<file path="config.mk">
export PLATFORM = ihp-sg13g2
export DESIGN_NAME = bf_block_serializer_flat
export DESIGN_NICKNAME = d
export VERILOG_FILES = /design/src/rtl/bf_pkg.sv /design/src/rtl/bf_block_serializer_if.sv /design/src/rtl/bf_shift_reg.sv /design/src/rtl/bf_block_serializer.sv /design/src/flat_wrapper.sv
export SDC_FILE = /design/constraint.sdc
export NUM_CORES = 1
export LEC_CHECK = 0
export ABC_CLOCK_PERIOD_IN_PS = 1410
export BUFFER_PORTS_ARGS = -buffer_cell sg13g2_buf_2
export CORE_UTILIZATION = 50
export CTS_CLUSTER_SIZE = 8
export DETAILED_ROUTE_END_ITERATION = 6
export PLACE_DENSITY = 0.76
export SKIP_LAST_GASP = 1
export SLEW_MARGIN = 10
export SYNTH_ARGS = -nofsm -noshare
export SYNTH_HDL_FRONTEND = slang
export SYNTH_HIERARCHICAL = 1
export SYNTH_SLANG_ARGS = --single-unit
</file>
<file path="constraint.sdc">
create_clock -name clk -period 1.41 [get_ports clk]
set_clock_uncertainty 0.2 [all_clocks]
set_input_delay 0.141 -clock clk [delete_from_list [all_inputs] [get_ports clk]]
set_output_delay 0.141 -clock clk [all_outputs]
set_load 0.1 [all_outputs]
</file>
<file path="src/rtl/bf_pkg.sv">
// Shared constants and serializer state encoding for the Blowfish block output stage.
package bf_pkg;
  localparam int BLOCK_W = 64;
  localparam int BYTE_W  = 8;
  localparam int NBEATS  = BLOCK_W / BYTE_W;
  localparam int CNT_W   = $clog2(NBEATS);

  typedef enum logic {
    ST_IDLE  = 1'b0,
    ST_SHIFT = 1'b1
  } ser_state_e;
endpackage

</file>
<file path="src/rtl/bf_block_serializer_if.sv">
// Block-in / byte-out handshake bundle for bf_block_serializer.
// Carries out_par only when BF_SER_PARITY_EN is defined.
interface bf_block_serializer_if;
  import bf_pkg::*;

  logic               flush;
  logic [BLOCK_W-1:0] in_data;
  logic               in_valid;
  logic               in_ready;
  logic [BYTE_W-1:0]  out_data;
  logic               out_valid;
  logic               out_ready;
  logic               out_last;
  logic               busy;
`ifdef BF_SER_PARITY_EN
  logic               out_par;
`endif

  modport master (
    output flush, in_data, in_valid, out_ready,
    input  in_ready, out_data, out_valid, out_last, busy
`ifdef BF_SER_PARITY_EN
    , input out_par
`endif
  );

  modport slave (
    input  flush, in_data, in_valid, out_ready,
    output in_ready, out_data, out_valid, out_last, busy
`ifdef BF_SER_PARITY_EN
    , output out_par
`endif
  );
endinterface

</file>
<file path="src/rtl/bf_shift_reg.sv">
// BLOCK_W-wide shift register that shifts left by one byte with zero fill.
// Priority: clear over load over shift.
module bf_shift_reg
  import bf_pkg::*;
(
  input  logic               clk,
  input  logic               rst,
  input  logic               clr,
  input  logic               load,
  input  logic               shift,
  input  logic [BLOCK_W-1:0] load_data,
  output logic [BLOCK_W-1:0] q
);
  logic [BLOCK_W-1:0] sr_d, sr_q;

  always_comb begin
    sr_d = sr_q;
    if (clr)
      sr_d = '0;
    else if (load)
      sr_d = load_data;
    else if (shift)
      sr_d = {sr_q[BLOCK_W-BYTE_W-1:0], {BYTE_W{1'b0}}};
  end

  always_ff @(posedge clk or negedge rst) begin
    if (!rst)
      sr_q <= '0;
    else
      sr_q <= sr_d;
  end

  assign q = sr_q;
endmodule

</file>
<file path="src/rtl/bf_block_serializer.sv">
// Streams 64-bit cipher blocks out MSB byte first over a valid/ready byte interface.
// Optional even-parity output enabled by defining BF_SER_PARITY_EN.
module bf_block_serializer
  import bf_pkg::*;
(
  input  logic                  clk,
  input  logic                  rst,
  bf_block_serializer_if.slave  bus
);
  localparam logic [CNT_W-1:0] CNT_LAST = CNT_W'(NBEATS - 1);

  ser_state_e         state_d, state_q;
  logic [CNT_W-1:0]   cnt_d, cnt_q;
  logic [BLOCK_W-1:0] sr_q;
  logic               out_fire, at_last, in_fire;
  logic               sr_clr, sr_load, sr_shift;

  assign at_last  = (state_q == ST_SHIFT) && (cnt_q == CNT_LAST);
  assign out_fire = (state_q == ST_SHIFT) && bus.out_ready;
  // Reset gates in_ready combinationally so it rises in the first cycle after release.
  assign bus.in_ready = rst && !bus.flush &&
                        ((state_q == ST_IDLE) || (out_fire && at_last));
  assign in_fire  = bus.in_valid && bus.in_ready;

  assign sr_clr   = bus.flush || (out_fire && at_last && !in_fire);
  assign sr_load  = in_fire;
  assign sr_shift = out_fire && !at_last;

  bf_shift_reg u_shift_reg (
    .clk       (clk),
    .rst       (rst),
    .clr       (sr_clr),
    .load      (sr_load),
    .shift     (sr_shift),
    .load_data (bus.in_data),
    .q         (sr_q)
  );

  always_comb begin
    state_d = state_q;
    cnt_d   = cnt_q;
    if (bus.flush) begin
      state_d = ST_IDLE;
      cnt_d   = '0;
    end else if (in_fire) begin
      state_d = ST_SHIFT;
      cnt_d   = '0;
    end else if (out_fire) begin
      if (at_last) begin
        state_d = ST_IDLE;
        cnt_d   = '0;
      end else begin
        cnt_d   = cnt_q + CNT_W'(1);
      end
    end
  end

  always_ff @(posedge clk or negedge rst) begin
    if (!rst) begin
      state_q <= ST_IDLE;
      cnt_q   <= '0;
    end else begin
      state_q <= state_d;
      cnt_q   <= cnt_d;
    end
  end

  assign bus.out_data  = sr_q[BLOCK_W-1 -: BYTE_W];
  assign bus.out_valid = (state_q == ST_SHIFT);
  assign bus.out_last  = at_last;
  assign bus.busy      = (state_q == ST_SHIFT);

`ifdef BF_SER_PARITY_EN
  // Shift register is zero in IDLE and reset, so parity reads 0 there too.
  assign bus.out_par = ^sr_q[BLOCK_W-1 -: BYTE_W];
`endif
endmodule

</file>
<file path="src/flat_wrapper.sv">
// flat-port wrapper written by rule: the top's interface ports become plain ports
module bf_block_serializer_flat import bf_pkg::*;
  (clk, rst, bus_flush, bus_in_data, bus_in_valid, bus_out_ready, bus_in_ready, bus_out_data, bus_out_valid, bus_out_last, bus_busy);
  bf_block_serializer_if bus_i ();
  input  logic clk;
  input  logic rst;
  input wire logic [$bits(bus_i.flush)-1:0] bus_flush;
  input wire logic [$bits(bus_i.in_data)-1:0] bus_in_data;
  input wire logic [$bits(bus_i.in_valid)-1:0] bus_in_valid;
  input wire logic [$bits(bus_i.out_ready)-1:0] bus_out_ready;
  output wire logic [$bits(bus_i.in_ready)-1:0] bus_in_ready;
  output wire logic [$bits(bus_i.out_data)-1:0] bus_out_data;
  output wire logic [$bits(bus_i.out_valid)-1:0] bus_out_valid;
  output wire logic [$bits(bus_i.out_last)-1:0] bus_out_last;
  output wire logic [$bits(bus_i.busy)-1:0] bus_busy;
  assign bus_i.flush = bus_flush;
  assign bus_i.in_data = bus_in_data;
  assign bus_i.in_valid = bus_in_valid;
  assign bus_i.out_ready = bus_out_ready;
  assign bus_in_ready = bus_i.in_ready;
  assign bus_out_data = bus_i.out_data;
  assign bus_out_valid = bus_i.out_valid;
  assign bus_out_last = bus_i.out_last;
  assign bus_busy = bus_i.busy;
  bf_block_serializer u_core (.clk(clk), .rst(rst), .bus(bus_i));
endmodule
</file>
==> results of run 1 <==
[cell families after synthesis]
kind of cell	Yosys count
simple gates	147
compound gates	70
flops	68
mux	56
buf+inv	31
xor+xnor	1
[metrics by stage]
| step | TNS (ns) | worst slack, ns |
|---|---|---|
| floorplan | -14.16 | -0.226 |
| global placement | 0 | 0.0381 |
| detailed placement | -0.000474 | -0.000474 |
| CTS | 0 | 0.0110 |
| global route | -5.79 | -0.139 |
| finish | -0.478 | -0.0554 |
[cells in the final DEF (no fill, tap or decap), types with 4 or more instances in the layout]
cell,synthesis,final
dlygate4sd3_1,0,71
nand2_1,4,4
nor2b_1,8,6
buf_8,1,43
inv_1,3,14
o21ai_1,56,56
buf_16,4,6
dfrbpq_2,0,4
nor2_1,65,64
dfrbpq_1,68,64
buf_2,3,87
a22oi_1,8,8
mux2_1,56,56
a21oi_1,4,4
nand2b_1,59,58
buf_1,18,37
[flip-flops by register name (all words and copies together) (netlist names)]
signal                cells
u_core/u_shift_reg/q     64
u_core/cnt_q              3
u_core/bus.busy           1
[worst paths after layout]
path / startpoint / to / cells after the start / slack, ns
setup / recovery: u_core/cnt_q[2]$_DFFE_PN0P_ / u_core/u_shift_reg/q[24]$_DFFE_PN0P_ / 8 / -0.06
hold / removal: bus_out_ready / u_core/bus.busy$_DFFE_PN0P_ / 5 / 0.05
hold reg to reg: u_core/cnt_q[1]$_DFFE_PN0P_ / u_core/cnt_q[1]$_DFFE_PN0P_ / 2 / 0.17
max in group asynchronous: rst / u_core/u_shift_reg/q[15]$_DFFE_PN0P_ / 5 / 0.06
setup reg to reg: u_core/cnt_q[2]$_DFFE_PN0P_ / u_core/u_shift_reg/q[24]$_DFFE_PN0P_ / 8 / -0.06
min in group asynchronous: rst / u_core/cnt_q[0]$_DFFE_PN0P_ / 2 / 0.23
[per-layer routing]
| metal | wire [µm] | up-vias |
|---|---|---|
| Metal5 | 0 | - |
| Metal4 | 655 | 0 |
| Metal2 | 8940 | 1516 |
| Metal3 | 5850 | 90 |
| Metal1 | - | 1775 |
[cell type report]
type	instances	area (µm²)
clock inverters	12	65.3
flip-flops and latches	68	3340
multi-input cells	274	2930
clock buffers	20	414
repair buffers	226	3120
inverters	3	18.1
fillers	499	3120
[what timing repair did]
| action | CTS | global route |
|---|---|---|
| setup buffers | 0 | 14 |
| endpoints found under the hold margin | 70 | 0 |
| pin swaps | 0 | 8 |
| hold buffers | 71 | 0 |
| gates resized for setup | 1 | 55 |
| endpoints found under the setup margin | 1 | 64 |
[tightest hold or removal path, delay by kind of cell]
family | cells | cell delay (ns)
buf+inv | 2 | 0.17
compound gates | 1 | 0.06
simple gates | 2 | 0.13
[power breakdown]
group          switching [mW]  total, mW  internal [mW]
clock                   0.554       1.46          0.902
sequential             0.0390       2.77           2.73
combinational           0.279      0.677          0.398
total                   0.872       4.90           4.03
==> flow_summary.json, run 1 <==
{
  "grtUsageTotal_pct": 8.87,
  "grt_util_metal4_pct": 0,
  "dpl_cell_area_mm2": 0.00769,
  "dr.pass1.iters": 5,
  "worstMarginPinSlew_ns": 0.219,
  "synth-simple-area-share_pct": 18.4,
  "synth_comb_area_leader": "simple AND/OR/NAND/NOR gates",
  "diodes": 0,
  "taps": 0,
  "cts_tree": "done",
  "start_util_pct": 51.1,
  "synth.distinct_cells": 25,
  "hold_viol_final": 0,
  "cp-start-kind": "flop",
  "antenna_left": 0,
  "drc": 0,
  "max_freq_ghz": 0.682,
  "fanout_violations": 1,
  "drive_gt1_share_pct": 24.7,
  "overflow": 0,
  "synth_commonest_cells": "dfrbpq_1, nor2_1, nand2b_1",
  "numCtsBuffers": 17,
  "worst_slack_ns": -0.0554,
  "drt_iter0_drc": 204,
  "cts_max_level": 4,
  "drv_cap": 0,
  "p_per_area_mw_per_mm2": 496,
  "path_buf_inv": 2,
  "clk_latency_ns": 0.33,
  "peakVddDrop_mv": 8.36,
  "routedWlPerCell_um": 25.6,
  "cts_sinks": 68,
  "synth.ff_latch_count": 68,
  "outcome": "complete, but fails checks",
  "syn_avg_cell_area_um2": 17.8,
  "synthMostInstantiatedCell": "dfrbpq_1",
  "area_delta_synth_final_pct": 48.6,
  "row_count": 30,
  "violations": "max-fanout violations, negative setup slack",
  "final_cell_area_mm2": 0.00989,
  "top_usage_layer": "Metal2",
  "synth_seq_area_share_pct": 50.1,
  "period_minus_slack_ns": 1.47,
  "critPathRequiredTime_ns": 1.42,
  "netlist_area_mm2": 0.00665,
  "die_x_um": 150,
  "yosysWarnings": 5,
  "die_h_um": 150,
  "antenna_found_initial": 0,
  "grt_pass1_wl_mm": 22.4,
  "cts-root-buf": "buf_4",
  "use_metal3_pct": 12.8,
  "relSlewSlack_pct": 91.3,
  "synth_xor_area_share_pct": 0.218,
  "crit_path_max_incr_delay_ns": 0.22,
  "layoutNonFillerInstCount": 603,
  "vias": 3381,
  "path_delay_family": "simple AND/OR/NAND/NOR gates",
  "clock_path_buffers": 2,
  "synth-compound-area-share_pct": 9.92,
  "post-route-period-util_pct": 104,
  "p_total_mw": 4.90,
  "crit_arrival_ns": 1.47,
  "netlist.area_leader.share_pct": 50.1,
  "crit_path_top_delay_cell": "and2_2",
  "cp_max_fo": 8,
  "synth_flop_cell": "dfrbpq_1",
  "final_util_pct": 76.0,
  "grt_pass1_vias": 3409,
  "synthCells": 373,
  "core_area_mm2": 0.0130,
  "drv_slew": 0,
  "cp-end-kind": "flop",
  "synthMuxAreaShare_pct": 15.3,
  "wl_mm": 15.4,
  "setup_viol": 29,
  "power.static_leakage_nw": 302,
  "dieArea_mm2": 0.0226,
  "vias_per_cell": 5.61,
  "clk_pin_slew_ns": 0.03,
  "routabilityCongestion": 0.501,
  "ios": 81,
  "grt_max_degree": 17,
  "synthTopCellsByArea": "dfrbpq_1, mux2_1, nand2b_1",
  "gr-usage-metal2_pct": 23.9,
  "hp-class": "in -> reg",
  "dp_hpwl_mm": 10.0,
  "finalNetCount": 659,
  "criticalPathCategory": "reg -> reg",
  "path_cells": "nand4_1 -> a21oi_2 -> and2_2 -> buf_8 -> buf_16 -> nand2b_1 -> o21ai_1 -> nor2_1",
  "rsz0062_at_grt": "true",
  "postSynthNetCount": 442,
  "port_buffers": 80,
  "dp_cells": 487,
  "yosys.area.top_type": "dfrbpq_1",
  "fin_hold_ws_ns": 0.0549
}
No activity file was read; power rests on OpenSTA's default activity.
==> run 2, diff against run 1 <==
--- a/config.mk
+++ b/config.mk
@@ -6,13 +6,13 @@
 export NUM_CORES = 1
 export LEC_CHECK = 0
 export ABC_CLOCK_PERIOD_IN_PS = 1410
-export BUFFER_PORTS_ARGS = -buffer_cell sg13g2_buf_2
+export BUFFER_PORTS_ARGS = -buffer_cell sg13g2_buf_4
 export CORE_UTILIZATION = 50
 export CTS_CLUSTER_SIZE = 8
 export DETAILED_ROUTE_END_ITERATION = 6
 export PLACE_DENSITY = 0.76
 export SKIP_LAST_GASP = 1
-export SLEW_MARGIN = 10
+export SLEW_MARGIN = 20
 export SYNTH_ARGS = -nofsm -noshare
 export SYNTH_HDL_FRONTEND = slang
 export SYNTH_HIERARCHICAL = 1
==> flow_summary.json, run 2 (same netlist as run 1, synthesis figures left out) <==
{
  "taps": 0,
  "routedWlPerCell_um": 25.6,
  "clk_latency_ns": 0.33,
  "criticalPathCategory": "reg -> reg",
  "final_cell_mix": "buf_4, dlygate4sd3_1, dfrbpq_1, nor2_1, nand2b_1",
  "vias_per_cell": 5.76,
  "drv_cap": 0,
  "wl_metal3_mm": 5.68,
  "dr.pass1.iters": 4,
  "die_h_um": 150,
  "cp-start-kind": "flop",
  "cts-root-buf": "buf_4",
  "critPathRequiredTime_ns": 1.42,
  "routabilityCongestion": 0.493,
  "finalNetCount": 656,
  "peakVddDrop_mv": 7.22,
  "drive_gt1_share_pct": 25.8,
  "hold_viol_final": 0,
  "clock_path_buffers": 2,
  "rsz0062_at_grt": "true",
  "ios": 81,
  "hp-class": "in -> reg",
  "p_per_area_mw_per_mm2": 480,
  "die_x_um": 150,
  "fanout_violations": 1,
  "row_count": 30,
  "cp-end-kind": "flop",
  "grt_max_degree": 17,
  "grt_pass1_wl_mm": 22.9,
  "drv_slew": 0,
  "power.static_leakage_nw": 294,
  "worstMarginPinSlew_ns": 0.235,
  "wl_mm": 15.3,
  "vias": 3439,
  "dieArea_mm2": 0.0226,
  "antenna_found_initial": 0,
  "largest_register_ffs": 64,
  "relSlewSlack_pct": 90.6,
  "drc": 0,
  "overflow": 0,
  "cts_tree": "done",
  "start_util_pct": 51.1,
  "fin_hold_ws_ns": 0.0495,
  "crit_arrival_ns": 1.48,
  "cp_max_fo": 8,
  "numCtsBuffers": 17,
  "clk_pin_slew_ns": 0.03,
  "period_minus_slack_ns": 1.47,
  "area_delta_synth_final_pct": 53.6,
  "drt_iter0_drc": 284,
  "max_freq_ghz": 0.682,
  "core_area_mm2": 0.0130,
  "violations": "max-fanout violations, negative setup slack",
  "post-route-period-util_pct": 104,
  "final_common_cell": "buf_4",
  "grt_pass1_vias": 3422,
  "port_buffers": 80,
  "cts_sinks": 68,
  "outcome": "complete, but fails checks",
  "cts_max_level": 4,
  "grtUsageTotal_pct": 9.11,
  "wirelength_metal2_mm": 8.83,
  "antenna_left": 0,
  "worst_slack_ns": -0.0573,
  "dpl_cell_area_mm2": 0.00814,
  "dp_hpwl_mm": 10.2,
  "diodes": 0,
  "setup_viol": 23,
  "wl_metal4_um": 774,
  "final_cell_area_mm2": 0.0102
}
run 2: cell types whose count changed in the layout (fill, tap and decap cells not counted), sizes merged:
cell  delta
buf      -6
run 2: worst max-delay path, stage by stage, from the launching register on:
cell      delay [ns]
dfrbpq_2        0.22
nand4_1         0.19
a21oi_2         0.12
and2_2          0.17
buf_8           0.11
buf_1           0.09
buf_8           0.08
nand2b_1        0.06
o21ai_1         0.05
nor2_1          0.05
run 2: through the flow:
step	setup slack [ns]	total power [mW]	std cells	setup TNS, ns	util (%)
3_5_place_dp	-0.108	3.32	486	-2.00	62.6
5_1_grt	-0.161	5.07	597	-3.66	78.6
4_1_cts	-0.000890	4.88	589	-0.000890	75.8
6_report	-0.0573	4.91	597	-0.472	78.6
2_1_floorplan	-0.226	3.12	373	-14.16	-
3_3_place_gp	0.0516	3.31	483	0	62.4
run 2: where the power goes:
part | internal (mW) | switching [mW]
logic | 0.442 | 0.280
registers | 2.73 | 0.0385
clock network | 0.879 | 0.539
run 2: cell type report:
cell class / count / area [µm²]
Inverter: 3 / 18.1
Clock buffer: 17 / 392
Clock inverter: 12 / 65.3
Sequential cell: 68 / 3340
Timing Repair Buffer: 223 / 3480
Multi-Input combinational cell: 274 / 2930
Fill cell: 457 / 2790
run 2: final timing paths:
path,to,slack (ns),from,depth (start not counted)
max,u_core/u_shift_reg/q[25]$_DFFE_PN0P_,-0.06,u_core/cnt_q[0]$_DFFE_PN0P_,9
min reg2reg,u_core/cnt_q[0]$_DFFE_PN0P_,0.17,u_core/cnt_q[0]$_DFFE_PN0P_,2
min in group asynchronous,u_core/cnt_q[1]$_DFFE_PN0P_,0.20,rst,2
min,u_core/bus.busy$_DFFE_PN0P_,0.05,bus_out_ready,5
max in group asynchronous,u_core/u_shift_reg/q[54]$_DFFE_PN0P_,0.10,rst,5
max reg2reg,u_core/u_shift_reg/q[25]$_DFFE_PN0P_,-0.06,u_core/cnt_q[0]$_DFFE_PN0P_,9
run 2: metal layers:
layer / part of all wire (%) / up-vias / global-route usage [%]
Metal1: - / 1761 / -
Metal2: 58 / 1561 / 25.9
Metal3: 37 / 115 / 12.1
Metal4: 5.1 / 2 / 0
Metal5: 0.15 / - / 0
run 2: what timing repair did:
item | CTS | global route
hold buffers | 71 | 0
cloned | 0 | 0
setup buffers | 3 | 8
hold endpoints to repair | 69 | 0
pin swaps | 2 | 7
endpoints found under the setup margin | 32 | 68
gates resized for setup | 14 | 43
